[src/rtl/hilo_acc_unit_if.sv]
// -----------------------------------------------------------------------------
// hilo_acc_unit_if : request/response bundle between the EXE mul/div unit and HI/LO
// Rev 1.0
// -----------------------------------------------------------------------------
`default_nettype none

interface hilo_acc_unit_if #(
   parameter int DATA_W = 32
);
   logic              req_valid;
   logic              req_ready;
   logic [2:0]        req_op;
   logic [DATA_W-1:0] req_hi;
   logic [DATA_W-1:0] req_lo;
   logic              flush;
   logic [DATA_W-1:0] hi_o;
   logic [DATA_W-1:0] lo_o;
   logic              busy;
   logic              acc_done;

   modport master (
      output req_valid, req_op, req_hi, req_lo, flush,
      input  req_ready, hi_o, lo_o, busy, acc_done
   );

   modport slave (
      input  req_valid, req_op, req_hi, req_lo, flush,
      output req_ready, hi_o, lo_o, busy, acc_done
   );
endinterface

`default_nettype wire

[src/rtl/hilo_acc_unit.sv]
// -----------------------------------------------------------------------------
// hilo_acc_unit : architectural HI/LO pair with 2-cycle split-carry MADD/MSUB
// Rev 1.0
// -----------------------------------------------------------------------------
`default_nettype none

module hilo_acc_unit #(
   parameter int DATA_W = 32
) (
   input  logic             clk,
   input  logic             rst,
   hilo_acc_unit_if.slave   bus
);
   localparam logic [2:0] OP_WR_BOTH = 3'b000;
   localparam logic [2:0] OP_ACC_ADD = 3'b001;
   localparam logic [2:0] OP_ACC_SUB = 3'b010;
   localparam logic [2:0] OP_MTHI    = 3'b011;
   localparam logic [2:0] OP_MTLO    = 3'b100;

   typedef enum logic [0:0] {
      IDLE = 1'b0,
      ACC  = 1'b1
   } state_t;

   state_t            state, state_nxt;
   logic [DATA_W-1:0] hi, hi_nxt;
   logic [DATA_W-1:0] lo, lo_nxt;
   logic [DATA_W-1:0] hi_opnd, hi_opnd_nxt;
   logic [DATA_W:0]   lo_sum, lo_sum_nxt;
   logic              acc_done, acc_done_nxt;
   logic              accept;
   logic              is_sub;
   logic [DATA_W-1:0] lo_opnd;

   assign accept  = bus.req_valid && (state == IDLE) && !bus.flush;
   assign is_sub  = (bus.req_op == OP_ACC_SUB);
   // Subtraction is two's complement: invert the operand, inject carry-in on the low word
   assign lo_opnd = is_sub ? ~bus.req_lo : bus.req_lo;

   always_comb begin
      state_nxt    = state;
      hi_nxt       = hi;
      lo_nxt       = lo;
      hi_opnd_nxt  = hi_opnd;
      lo_sum_nxt   = lo_sum;
      acc_done_nxt = 1'b0;
      case (state)
         IDLE: begin
            if (accept) begin
               case (bus.req_op)
                  OP_WR_BOTH: begin
                     hi_nxt = bus.req_hi;
                     lo_nxt = bus.req_lo;
                  end
                  OP_ACC_ADD, OP_ACC_SUB: begin
                     lo_sum_nxt  = {1'b0, lo} + {1'b0, lo_opnd} + {{DATA_W{1'b0}}, is_sub};
                     hi_opnd_nxt = is_sub ? ~bus.req_hi : bus.req_hi;
                     state_nxt   = ACC;
                  end
                  OP_MTHI: hi_nxt = bus.req_hi;
                  OP_MTLO: lo_nxt = bus.req_lo;
                  default: ;
               endcase
            end
         end
         ACC: begin
            state_nxt = IDLE;
            if (!bus.flush) begin
               hi_nxt       = hi + hi_opnd + {{(DATA_W-1){1'b0}}, lo_sum[DATA_W]};
               lo_nxt       = lo_sum[DATA_W-1:0];
               acc_done_nxt = 1'b1;
            end
         end
         default: state_nxt = IDLE;
      endcase
   end

   always_ff @(posedge clk) begin
      if (!rst) begin
         state    <= IDLE;
         hi       <= '0;
         lo       <= '0;
         hi_opnd  <= '0;
         lo_sum   <= '0;
         acc_done <= 1'b0;
      end else begin
         state    <= state_nxt;
         hi       <= hi_nxt;
         lo       <= lo_nxt;
         hi_opnd  <= hi_opnd_nxt;
         lo_sum   <= lo_sum_nxt;
         acc_done <= acc_done_nxt;
      end
   end

   assign bus.hi_o      = hi;
   assign bus.lo_o      = lo;
   assign bus.busy      = (state == ACC);
   assign bus.req_ready = (state == IDLE);
   assign bus.acc_done  = acc_done;
endmodule

`default_nettype wire
[src/flat_wrapper.sv]
// flat-port wrapper written by rule: the top's interface ports become plain ports
module hilo_acc_unit_flat 
#(
   parameter int DATA_W = 32
)
  (clk, rst, bus_req_valid, bus_req_op, bus_req_hi, bus_req_lo, bus_flush, bus_req_ready, bus_hi_o, bus_lo_o, bus_busy, bus_acc_done);
  hilo_acc_unit_if #(.DATA_W(DATA_W)) bus_i ();
  input  logic clk;
  input  logic rst;
  input wire logic [$bits(bus_i.req_valid)-1:0] bus_req_valid;
  input wire logic [$bits(bus_i.req_op)-1:0] bus_req_op;
  input wire logic [$bits(bus_i.req_hi)-1:0] bus_req_hi;
  input wire logic [$bits(bus_i.req_lo)-1:0] bus_req_lo;
  input wire logic [$bits(bus_i.flush)-1:0] bus_flush;
  output wire logic [$bits(bus_i.req_ready)-1:0] bus_req_ready;
  output wire logic [$bits(bus_i.hi_o)-1:0] bus_hi_o;
  output wire logic [$bits(bus_i.lo_o)-1:0] bus_lo_o;
  output wire logic [$bits(bus_i.busy)-1:0] bus_busy;
  output wire logic [$bits(bus_i.acc_done)-1:0] bus_acc_done;
  assign bus_i.req_valid = bus_req_valid;
  assign bus_i.req_op = bus_req_op;
  assign bus_i.req_hi = bus_req_hi;
  assign bus_i.req_lo = bus_req_lo;
  assign bus_i.flush = bus_flush;
  assign bus_req_ready = bus_i.req_ready;
  assign bus_hi_o = bus_i.hi_o;
  assign bus_lo_o = bus_i.lo_o;
  assign bus_busy = bus_i.busy;
  assign bus_acc_done = bus_i.acc_done;
  hilo_acc_unit #(.DATA_W(DATA_W)) u_core (.clk(clk), .rst(rst), .bus(bus_i));
endmodule
[config.mk]
export PLATFORM = asap7
export DESIGN_NAME = hilo_acc_unit_flat
export DESIGN_NICKNAME = d
export VERILOG_FILES = /design/src/rtl/hilo_acc_unit_if.sv /design/src/rtl/hilo_acc_unit.sv /design/src/flat_wrapper.sv
export SDC_FILE = /design/constraint.sdc
export NUM_CORES = 1
export LEC_CHECK = 0
export CAP_MARGIN = 40
export CORE_MARGIN = 1
export CORE_UTILIZATION = 70
export CORNER = BC
export CTS_CLUSTER_DIAMETER = 20
export DETAILED_ROUTE_END_ITERATION = 16
export DONT_BUFFER_PORTS = 1
export PLACE_DENSITY = 0.89
export SKIP_CTS_REPAIR_TIMING = 1
export SLEW_MARGIN = 20
export SYNTH_ARGS = -nofsm -noshare
export SYNTH_HDL_FRONTEND = slang
export SYNTH_SLANG_ARGS = --single-unit
[constraint.sdc]
# times in ps, capacitances in fF
create_clock -name clk -period 1390 [get_ports clk]
set_input_delay 208.5 -clock clk [delete_from_list [all_inputs] [get_ports clk]]
set_output_delay 208.5 -clock clk [all_outputs]
set_load 2 [all_outputs]
==> results of run 1 <==
flip-flops by register name, indices dropped and copies added (netlist names):
| register | flops |
|---|---|
| u_core.bus.acc_done | 1 |
| u_core.bus.busy | 1 |
| u_core.bus.hi_o | 32 |
| u_core.bus.lo_o | 32 |
| u_core.hi_opnd | 32 |
| u_core.lo_sum | 33 |
cell usage in the layout (no fill, tap or decap), types with 4 or more instances in the layout:
cell type / n
INVx1: 124
OA21x2: 91
AOI22x1: 4
BUFx3: 5
AO221x1: 9
AO211x2: 4
MAJx2: 42
OA222x2: 6
NOR2x1: 46
BUFx12: 7
AOI211x1: 5
AOI21x1: 16
BUFx10: 16
OA31x2: 5
AND2x2: 32
OA22x2: 13
OA33x2: 4
AND4x1: 27
AND3x1: 25
OA211x2: 155
OR3x1: 59
OR5x1: 4
AO31x2: 5
XOR2x2: 64
DFFHQNx1: 130
OR2x2: 54
AO21x1: 95
OAI21x1: 16
OR4x1: 41
NAND2x1: 160
AO32x1: 8
XNOR2x2: 141
worst max-delay path, cell delays in order:
cell	delay, ps
INVx2	35
OR3x1	39
XNOR2x2	25
FAx1	27
OA22x2	27
OA211x2	27
OR3x1	23
OA21x2	23
OA211x2	27
OA211x2	28
OA21x2	20
OR3x1	22
AOI221x1	12
layout make-up:
class                      count  area (µm²)
fill                        1280        75.4
inverter                     126        5.54
multi-input combinational   1153         132
clock inverter                 1      0.0729
sequential                   131        38.2
timing repair buffer          10        1.69
clock buffer                  31        6.65
tap                          120        3.50
metrics by stage:
| stage | hold slack, ps | instance area (µm²) | std cells | setup slack (ps) | total power (µW) |
|---|---|---|---|---|---|
| after floorplan | 39.0 | 187 | 1553 | 795 | 281 |
| after CTS | 40.9 | 188 | 1572 | 887 | 473 |
| after global routing | 43.2 | 188 | 1572 | 878 | 482 |
| after detailed placement | 40.0 | 181 | 1540 | 832 | 279 |
| after global placement | 40.2 | 180 | 1535 | 836 | 277 |
| final | 40.4 | 188 | 1572 | 883 | 474 |
final timing paths:
kind / to / slack [ps]
setup / recovery: u_core.lo_sum[32] / 883
hold / removal: u_core.bus.hi_o[0] / 40
setup reg to reg: u_core.lo_sum[26] / 1011
hold reg to reg: u_core.bus.hi_o[0] / 40
kinds of logic after synthesis:
logic type | count (synthesis)
AND/OR/NAND/NOR | 457
buffers and inverters | 269
XOR/XNOR | 209
AO/OA/AOI/OAI | 442
flip-flops | 131
adder cells (fa/ha/maj) | 45
layer usage:
layer  track usage (%)  share of wire (%)  vias to the layer above
M6                   0                  0                        0
M1                   -                  -                     5153
M5                3.32                3.5                        0
M7                   0                  0                        -
M3                28.9                 50                      935
M4                3.88                 12                      114
M2                30.8                 34                     7518
report_power, final:
part	leakage [µW]	switching, µW	internal [µW]
logic	0.110	48.2	65.3
clock network	0.00644	62.4	135
registers	0.0215	11.3	152
==> impl_metrics.env, run 1 <==
export IMPL_outcome="complete, no violations"
export IMPL_max_vdd_ir_drop_uv=1400
export IMPL_clockRootBuffer="BUFx4"
export IMPL_grt_util_all_layers_pct=13.8
export IMPL_grt_pass1_wl_um=6190
export IMPL_grt_max_degree=122
export IMPL_wl_per_cell_um=2.51
export IMPL_synth_top_cell_area_share_pct=20.5
export IMPL_min_from="u_core.bus.hi_o[0]"
export IMPL_yosys_area_share_simple_pct=22.3
export IMPL_initial_core_util_pct=70.9
export IMPL_avgSynthCellArea_um2=0.120
export IMPL_hold_depth=1
export IMPL_yosysWarnings=1
export IMPL_synth_area_top_cells="DFFHQNx1, XNOR2x2, OA211x2, NAND2x1, XOR2x2"
export IMPL_min_path_type="flop to flop"
export IMPL_synth_seq_cells=131
export IMPL_viasPerCell=8.73
export IMPL_critPathKind="primary input to flop"
export IMPL_async_flop_share_pct=0
export IMPL_finalSetupTns_ps=0
export IMPL_synth_common_cells="NAND2x1, OA211x2, XNOR2x2, BUFx2, DFFHQNx1"
export IMPL_dieArea_um2=336
export IMPL_wl_um=3950
export IMPL_slew_headroom_pct=39.5
export IMPL_synthCells=1553
export IMPL_r2r_cells=6
export IMPL_fin_util_pct=71.4
export IMPL_synth_comb_area_leader="compound AO/OA/AOI/OAI gates"
export IMPL_vias=13700
export IMPL_synth_ff_type="DFFHQNx1"
export IMPL_clock_latency_ps=63
export IMPL_clk_pin_slew_ps=11
export IMPL_overflow=0
export IMPL_m4WireLength_um=476
export IMPL_ant_nets=0
export IMPL_synthDistinctLibCells=45
export IMPL_synth_xor_area_share_pct=18.0
export IMPL_syn2layout_area_growth_pct=0.679
export IMPL_cp_arrival_ps=551
export IMPL_drv_cap=0
export IMPL_clkSinkCount=131
export IMPL_crit_fanout=42
export IMPL_wl_m2_um=1340
export IMPL_drive_gt1_share_pct=46.1
export IMPL_required_ps=1434
export IMPL_drc=0
export IMPL_synthAdderAreaFrac_pct=3.28
export IMPL_clock_path_buffers=2
export IMPL_gp_congestion=0.588
export IMPL_total_leakage_power_uw=0.138
export IMPL_rows=60
export IMPL_setup_viol_count_final=0
export IMPL_m3_length_um=1990
export IMPL_synth_seq_area_share_pct=20.5
export IMPL_first_pass_iters=6
export IMPL_min_period_over_period_pct=36.5
export IMPL_yosysMostFrequentCell="NAND2x1"
export IMPL_yosys_area_top_type="DFFHQNx1"
export IMPL_ios=138
export IMPL_dp_hpwl_um=2760
export IMPL_first_global_vias=12400
export IMPL_cts_max_level=4
export IMPL_synthesis_area_um2=187
export IMPL_synthesis_nets=1627
export IMPL_drtIter0Drc=316
export IMPL_cts_tree="built"
export IMPL_io_buffers=0
export IMPL_rr_startpoint="u_core.bus.busy"
export IMPL_fin_nets=1513
export IMPL_finalCriticalPeriod_ps=507
export IMPL_cts_made_buffers=17
export IMPL_start_kind="primary input"
export IMPL_hold_violations=0
export IMPL_n_antenna_cell=0
export IMPL_power_density_nw_per_um2=2520
export IMPL_finalMaxSlewViolations=0
export IMPL_worst_slew_pin_slew_ps=194
export IMPL_die_w_um=18.3
export IMPL_synth_compound_area_share_pct=27.3
export IMPL_max_freq_mhz=1970
export IMPL_die_y_um=18.3
export IMPL_core_area_um2=263
export IMPL_rsz0062_at_grt="no"
export IMPL_cp_end_kind="flop"
export IMPL_finalClockSkew_ps=4.52
export IMPL_cp_startpoint="bus_req_op[1]"
(Power assumes the default switching activity.)
==> run 2: changes to the inputs <==
--- a/config.mk
+++ b/config.mk
@@ -7,12 +7,12 @@
 export LEC_CHECK = 0
 export CAP_MARGIN = 40
 export CORE_MARGIN = 1
-export CORE_UTILIZATION = 70
+export CORE_UTILIZATION = 65
 export CORNER = BC
 export CTS_CLUSTER_DIAMETER = 20
 export DETAILED_ROUTE_END_ITERATION = 16
 export DONT_BUFFER_PORTS = 1
-export PLACE_DENSITY = 0.89
+export PLACE_DENSITY = 0.84
 export SKIP_CTS_REPAIR_TIMING = 1
 export SLEW_MARGIN = 20
 export SYNTH_ARGS = -nofsm -noshare
==> constraint.sdc (replaced) <==
# times in ps, capacitances in fF
create_clock -name clk -period 490 [get_ports clk]
set_input_delay 73.5 -clock clk [delete_from_list [all_inputs] [get_ports clk]]
set_output_delay 73.5 -clock clk [all_outputs]
set_load 2 [all_outputs]
==> run 2 against run 1 <==
Critical path depth grew 1; first-iteration DRC count grew 40%; combinational power grew to 2.8 times the previous value; final area shrank 0.40%; register-to-register slack lost 880 ps; worst hold slack lost 23 ps; sequential power grew to 2.8 times the previous value; sequential share of layout area grew 0.082 points; via count grew 0.34%.
==> impl_metrics.env, run 2 (synthesis results as in run 1) <==
export IMPL_min_path_type="primary input to flop"
export IMPL_finalCriticalPeriod_ps=356
export IMPL_clockRootBuffer="BUFx4"
export IMPL_power_density_nw_per_um2=6810
export IMPL_required_ps=551
export IMPL_grt_pass1_wl_um=6230
export IMPL_grt_max_degree=122
export IMPL_drive_gt1_share_pct=46.2
export IMPL_cp_end_kind="flop"
export IMPL_total_power_uw=1270
export IMPL_finalClockSkew_ps=4.43
export IMPL_setup_viol_count_final=0
export IMPL_rrSetupSlack_ps=134
export IMPL_rows=62
export IMPL_finalSetupTns_ps=0
export IMPL_syn2layout_area_growth_pct=0.273
export IMPL_cts_made_buffers=17
export IMPL_worst_hold_slack_ps=17.6
export IMPL_regMostFlops="u_core.lo_sum"
export IMPL_wl_per_cell_um=2.52
export IMPL_cp_slowest_cell="DFFHQNx1"
export IMPL_wl_um=3980
export IMPL_viasPerCell=8.72
export IMPL_fin_nets=1515
export IMPL_path_cells="INVx1 -> FAx1 -> INVx1 -> FAx1 -> MAJx2 -> MAJx2 -> OAI21x1 -> AO221x1 -> AO21x1 -> AO221x1 -> XOR2x2 -> OR3x1 -> AO21x1 -> OA211x2"
export IMPL_crit_fanout=4
export IMPL_final_common_cell="NAND2x1"
export IMPL_hold_violations=0
export IMPL_min_period_over_period_pct=72.7
export IMPL_vias=13800
export IMPL_die_w_um=18.9
export IMPL_dieArea_um2=359
export IMPL_total_leakage_power_uw=0.137
export IMPL_ant_nets=0
export IMPL_io_buffers=0
export IMPL_clock_latency_ps=65
export IMPL_outcome="complete, no violations"
export IMPL_die_y_um=18.9
export IMPL_final_cell_mix="NAND2x1, OA211x2, XNOR2x2"
export IMPL_first_global_vias=12400
export IMPL_finalMaxSlewViolations=0
export IMPL_drv_cap=0
export IMPL_worst_slew_pin_slew_ps=169
export IMPL_gp_congestion=0.584
export IMPL_slew_headroom_pct=47.2
export IMPL_critPathKind="flop to flop"
export IMPL_clock_path_buffers=2
export IMPL_cts_tree="built"
export IMPL_start_kind="flop"
export IMPL_clk_pin_slew_ps=13
export IMPL_first_pass_iters=4
export IMPL_max_freq_mhz=2810
export IMPL_crit_buf_inv=2
export IMPL_clkSinkCount=131
export IMPL_drc=0
export IMPL_ios=138
export IMPL_cp_arrival_ps=417
export IMPL_grt_util_all_layers_pct=13.3
export IMPL_drtIter0Drc=441
export IMPL_initial_core_util_pct=66.0
export IMPL_critical_path_top_delay_family="compound AO/OA/AOI/OAI gates"
export IMPL_dp_hpwl_um=2790
export IMPL_largest_reg_flops=33
export IMPL_overflow=0
export IMPL_slowest_delay_ps=40
export IMPL_max_vdd_ir_drop_uv=2740
export IMPL_n_antenna_cell=0
export IMPL_cts_max_level=4
export IMPL_rsz0062_at_grt="no"
export IMPL_core_area_um2=283
## run 2: changes by cell type in the layout (fill, tap and decap cells not counted), sizes merged
cell | before | now
BUF | 41 | 37
INV | 127 | 133
## run 2: through the flow
step           std cells  setup WS (ps)  instance area (µm²)  util [%]
2_1_floorplan       1553           30.2                  187         -
3_3_place_gp        1542           96.5                  180      63.8
3_5_place_dp        1546           91.9                  181      64.1
4_1_cts             1578            135                  187      66.1
5_1_grt             1578            125                  187      66.1
6_report            1578            134                  187      66.1
## run 2: final cells by class
class                           instances  area, µm²
Multi-Input combinational cell       1153        132
Fill cell                            1443       95.8
Sequential cell                       131       38.2
Inverter                              126       5.54
Clock buffer                           25       5.13
Tap cell                              124       3.62
Timing Repair Buffer                   12       1.75
Clock inverter                          7      0.656
## run 2: final timing paths
kind,from,to,depth (start not counted)
setup reg to reg,u_core.bus.hi_o[0],u_core.bus.hi_o[26],14
hold / removal,bus_req_hi[14],u_core.bus.hi_o[14],1
hold reg to reg,u_core.bus.hi_o[0],u_core.bus.hi_o[0],1
setup / recovery,u_core.bus.hi_o[0],u_core.bus.hi_o[26],14
## run 2: report_power, final
group / internal [µW] / switching [µW]
Combinational: 185 / 136
Sequential: 431 / 31.5
Clock: 302 / 190
Total: 917 / 357
## run 2: metal layers
metal | track usage (%) | wire (µm) | vias up
M6 | 0 | 0 | 0
M1 | - | - | 5156
M2 | 28.6 | 1360 | 7509
M5 | 3.46 | 152 | 0
M4 | 4.69 | 513 | 121
M7 | 0 | 0 | -
M3 | 27.7 | 1960 | 980
==> run 3: changes to the inputs <==
--- a/config.mk
+++ b/config.mk
@@ -5,14 +5,15 @@
 export SDC_FILE = /design/constraint.sdc
 export NUM_CORES = 1
 export LEC_CHECK = 0
+export ABC_AREA = 1
 export CAP_MARGIN = 40
 export CORE_MARGIN = 1
-export CORE_UTILIZATION = 65
+export CORE_UTILIZATION = 59
 export CORNER = BC
 export CTS_CLUSTER_DIAMETER = 20
 export DETAILED_ROUTE_END_ITERATION = 16
 export DONT_BUFFER_PORTS = 1
-export PLACE_DENSITY = 0.84
+export PLACE_DENSITY = 0.8
 export SKIP_CTS_REPAIR_TIMING = 1
 export SLEW_MARGIN = 20
 export SYNTH_ARGS = -nofsm -noshare
==> constraint.sdc (replaced) <==
# times in ps, capacitances in fF
create_clock -name clk -period 314 [get_ports clk]
set_input_delay 47.1 -clock clk [delete_from_list [all_inputs] [get_ports clk]]
set_output_delay 47.1 -clock clk [all_outputs]
set_load 2 [all_outputs]
==> run 3 against run 2 <==
Wire length grew 4.7%; fmax grew 30%; synthesized cell count grew 7.2%; final area grew 6.2%.
==> impl_metrics.env, run 3 <==
export IMPL_outcome="complete, no violations"
export IMPL_yosys_area_share_simple_pct=26.1
export IMPL_die_y_um=19.8
export IMPL_drtIter0Drc=214
export IMPL_synth_area_top_cells="DFFHQNx1, NAND2x1, AOI21x1, XOR2x2, OAI21x1"
export IMPL_clockRootBuffer="BUFx4"
export IMPL_drive_gt1_share_pct=26.7
export IMPL_grt_pass1_wl_um=6470
export IMPL_ant_nets=0
export IMPL_cts_tree="built"
export IMPL_ios=138
export IMPL_regMostFlops="u_core.lo_sum"
export IMPL_overflow=0
export IMPL_wl_per_cell_um=2.29
export IMPL_rrSetupSlack_ps=40
export IMPL_clk_pin_slew_ps=14
export IMPL_fin_nets=1753
export IMPL_slew_headroom_pct=58.0
export IMPL_path_cells="INVx1 -> FAx1 -> INVx1 -> FAx1 -> INVx1 -> NAND2x1 -> NAND2x1 -> AND3x1 -> NOR2x1 -> OA21x2 -> XOR2x2 -> OAI21x1 -> AOI21x1"
export IMPL_die_w_um=19.8
export IMPL_initial_core_util_pct=60.1
export IMPL_synth_ff_type="DFFHQNx1"
export IMPL_syn2layout_area_growth_pct=5.75
export IMPL_avgSynthCellArea_um2=0.113
export IMPL_first_global_vias=12800
export IMPL_synth_compound_area_share_pct=31.6
export IMPL_finalCriticalPeriod_ps=274
export IMPL_start_kind="flop"
export IMPL_crit_fanout=4
export IMPL_cp_slowest_cell="DFFHQNx1"
export IMPL_dieArea_um2=394
export IMPL_vias=13800
export IMPL_rr_startpoint="u_core.bus.hi_o[0]"
export IMPL_first_pass_iters=4
export IMPL_clkPwrFrac_pct=40.9
export IMPL_required_ps=364
export IMPL_largest_reg_flops=33
export IMPL_synthAdderAreaFrac_pct=1.51
export IMPL_synth_comb_area_leader="compound AO/OA/AOI/OAI gates"
export IMPL_synth_xor_area_share_pct=11.8
export IMPL_min_path_type="primary input to flop"
export IMPL_synthesis_nets=1739
export IMPL_max_vdd_ir_drop_uv=4600
export IMPL_dp_hpwl_um=3280
export IMPL_grt_util_all_layers_pct=12.9
export IMPL_power_density_nw_per_um2=10200
export IMPL_rows=65
export IMPL_clock_path_buffers=2
export IMPL_worst_slew_pin_slew_ps=134
export IMPL_slowest_delay_ps=38
export IMPL_drv_cap=0
export IMPL_synthesis_area_um2=188
export IMPL_async_flop_share_pct=0
export IMPL_use_m3_pct=29.0
export IMPL_finalMaxSlewViolations=0
export IMPL_fin_util_pct=63.6
export IMPL_place_area_um2=190
export IMPL_synth_seq_cells=131
export IMPL_cp_end_kind="flop"
export IMPL_netSwitchingFraction_pct=30.1
export IMPL_synth_top_cell_area_share_pct=20.3
export IMPL_final_cell_mix="NAND2x1, INVx1, AOI21x1"
export IMPL_hold_violations=0
export IMPL_grt_max_degree=78
export IMPL_yosys_area_top_type="DFFHQNx1"
export IMPL_clkSinkCount=131
export IMPL_synthDistinctLibCells=31
export IMPL_use_m4_pct=4.27
export IMPL_total_leakage_power_uw=0.138
export IMPL_p_int_uw=1410
export IMPL_yosysMostFrequentCell="NAND2x1"
export IMPL_worst_hold_slack_ps=3.28
export IMPL_gp_congestion=0.600
export IMPL_synth_common_cells="NAND2x1, INVx1, AOI21x1, NOR2x1, DFFHQNx1"
export IMPL_seq_power_share_pct=34.2
export IMPL_design_area_um2=199
export IMPL_grt_util_m2_pct=25.4
export IMPL_final_common_cell="NAND2x1"
export IMPL_synthCells=1665
export IMPL_critPathKind="flop to flop"
export IMPL_viasPerCell=7.59
export IMPL_cts_made_buffers=17
export IMPL_cp_startpoint="u_core.bus.hi_o[0]"
export IMPL_busiest_layer="M3"
export IMPL_cts_max_level=4
export IMPL_finalClockSkew_ps=4.80
export IMPL_drc=0
export IMPL_n_antenna_cell=0
export IMPL_synth_seq_area_share_pct=20.3
export IMPL_min_from="bus_req_hi[6]"
export IMPL_min_period_over_period_pct=87.4
export IMPL_clock_latency_ps=65
export IMPL_rsz0062_at_grt="no"
export IMPL_io_buffers=0
export IMPL_power_switching_uw=608
export IMPL_cpMostUsedCell="INVx1"
export IMPL_combPwrFrac_pct=24.9
export IMPL_wl_um=4170
export IMPL_cp_arrival_ps=325
export IMPL_setup_viol_count_final=0
export IMPL_yosysWarnings=1
export IMPL_core_area_um2=313
export IMPL_max_freq_mhz=3640
==> run 3: layout make-up <==
type | count | area, µm²
multi-input combinational | 1217 | 134
fill | 1665 | 114
sequential | 131 | 38.2
inverter | 249 | 10.9
timing repair buffer | 63 | 5.90
clock buffer | 26 | 5.76
tap | 130 | 3.79
clock inverter | 6 | 0.539
==> run 3: final timing paths <==
path	end	cells past startpoint
setup / recovery	u_core.bus.hi_o[20]	13
hold / removal	u_core.bus.hi_o[6]	3
setup reg to reg	u_core.bus.hi_o[20]	13
hold reg to reg	u_core.lo_sum[1]	1
==> run 3: kinds of logic after synthesis <==
group,count (synthesis)
simple gates,519
buf+inv,317
flops,131
xor+xnor,138
compound gates,540
fa+ha+maj,20
==> run 3: worst max-delay path: cells and delay by family (launching register included) <==
kind	cells	cell delay (ps)
buffers and inverters	3	58
AO/OA/AOI/OAI	3	38
adder cells (fa/ha/maj)	2	32
XOR/XNOR	1	24
flip-flops	1	38
AND/OR/NAND/NOR	4	68
==> run 3: metrics by stage <==
stage          setup slack, ps  power, µW  setup TNS, ps  instances
2_1_floorplan            -2.78       1170          -2.78       1665
3_3_place_gp              17.1       1200              0       1759
3_5_place_dp              12.8       1200              0       1760
4_1_cts                   39.5       2010              0       1792
5_1_grt                   27.1       2070              0       1822
6_report                  39.6       2020              0       1822
==> run 3: per-layer routing <==
metal / routed length [µm] / vias to the layer above / part of all wire, %
M3: 2190 / 787 / 52
M1: - / 5406 / -
M5: 192 / 2 / 4.6
M6: 0 / 0 / 0
M7: 0 / - / 0
M2: 1360 / 7498 / 33
M4: 429 / 129 / 10
==> run 3: power groups by stage <==
stage	clock [µW]	combinational, µW	sequential, µW
2_1_floorplan	0	462	708
3_3_place_gp	0	486	711
3_5_place_dp	0	491	711
4_1_cts	828	492	692
5_1_grt	850	523	693
6_report	826	504	692
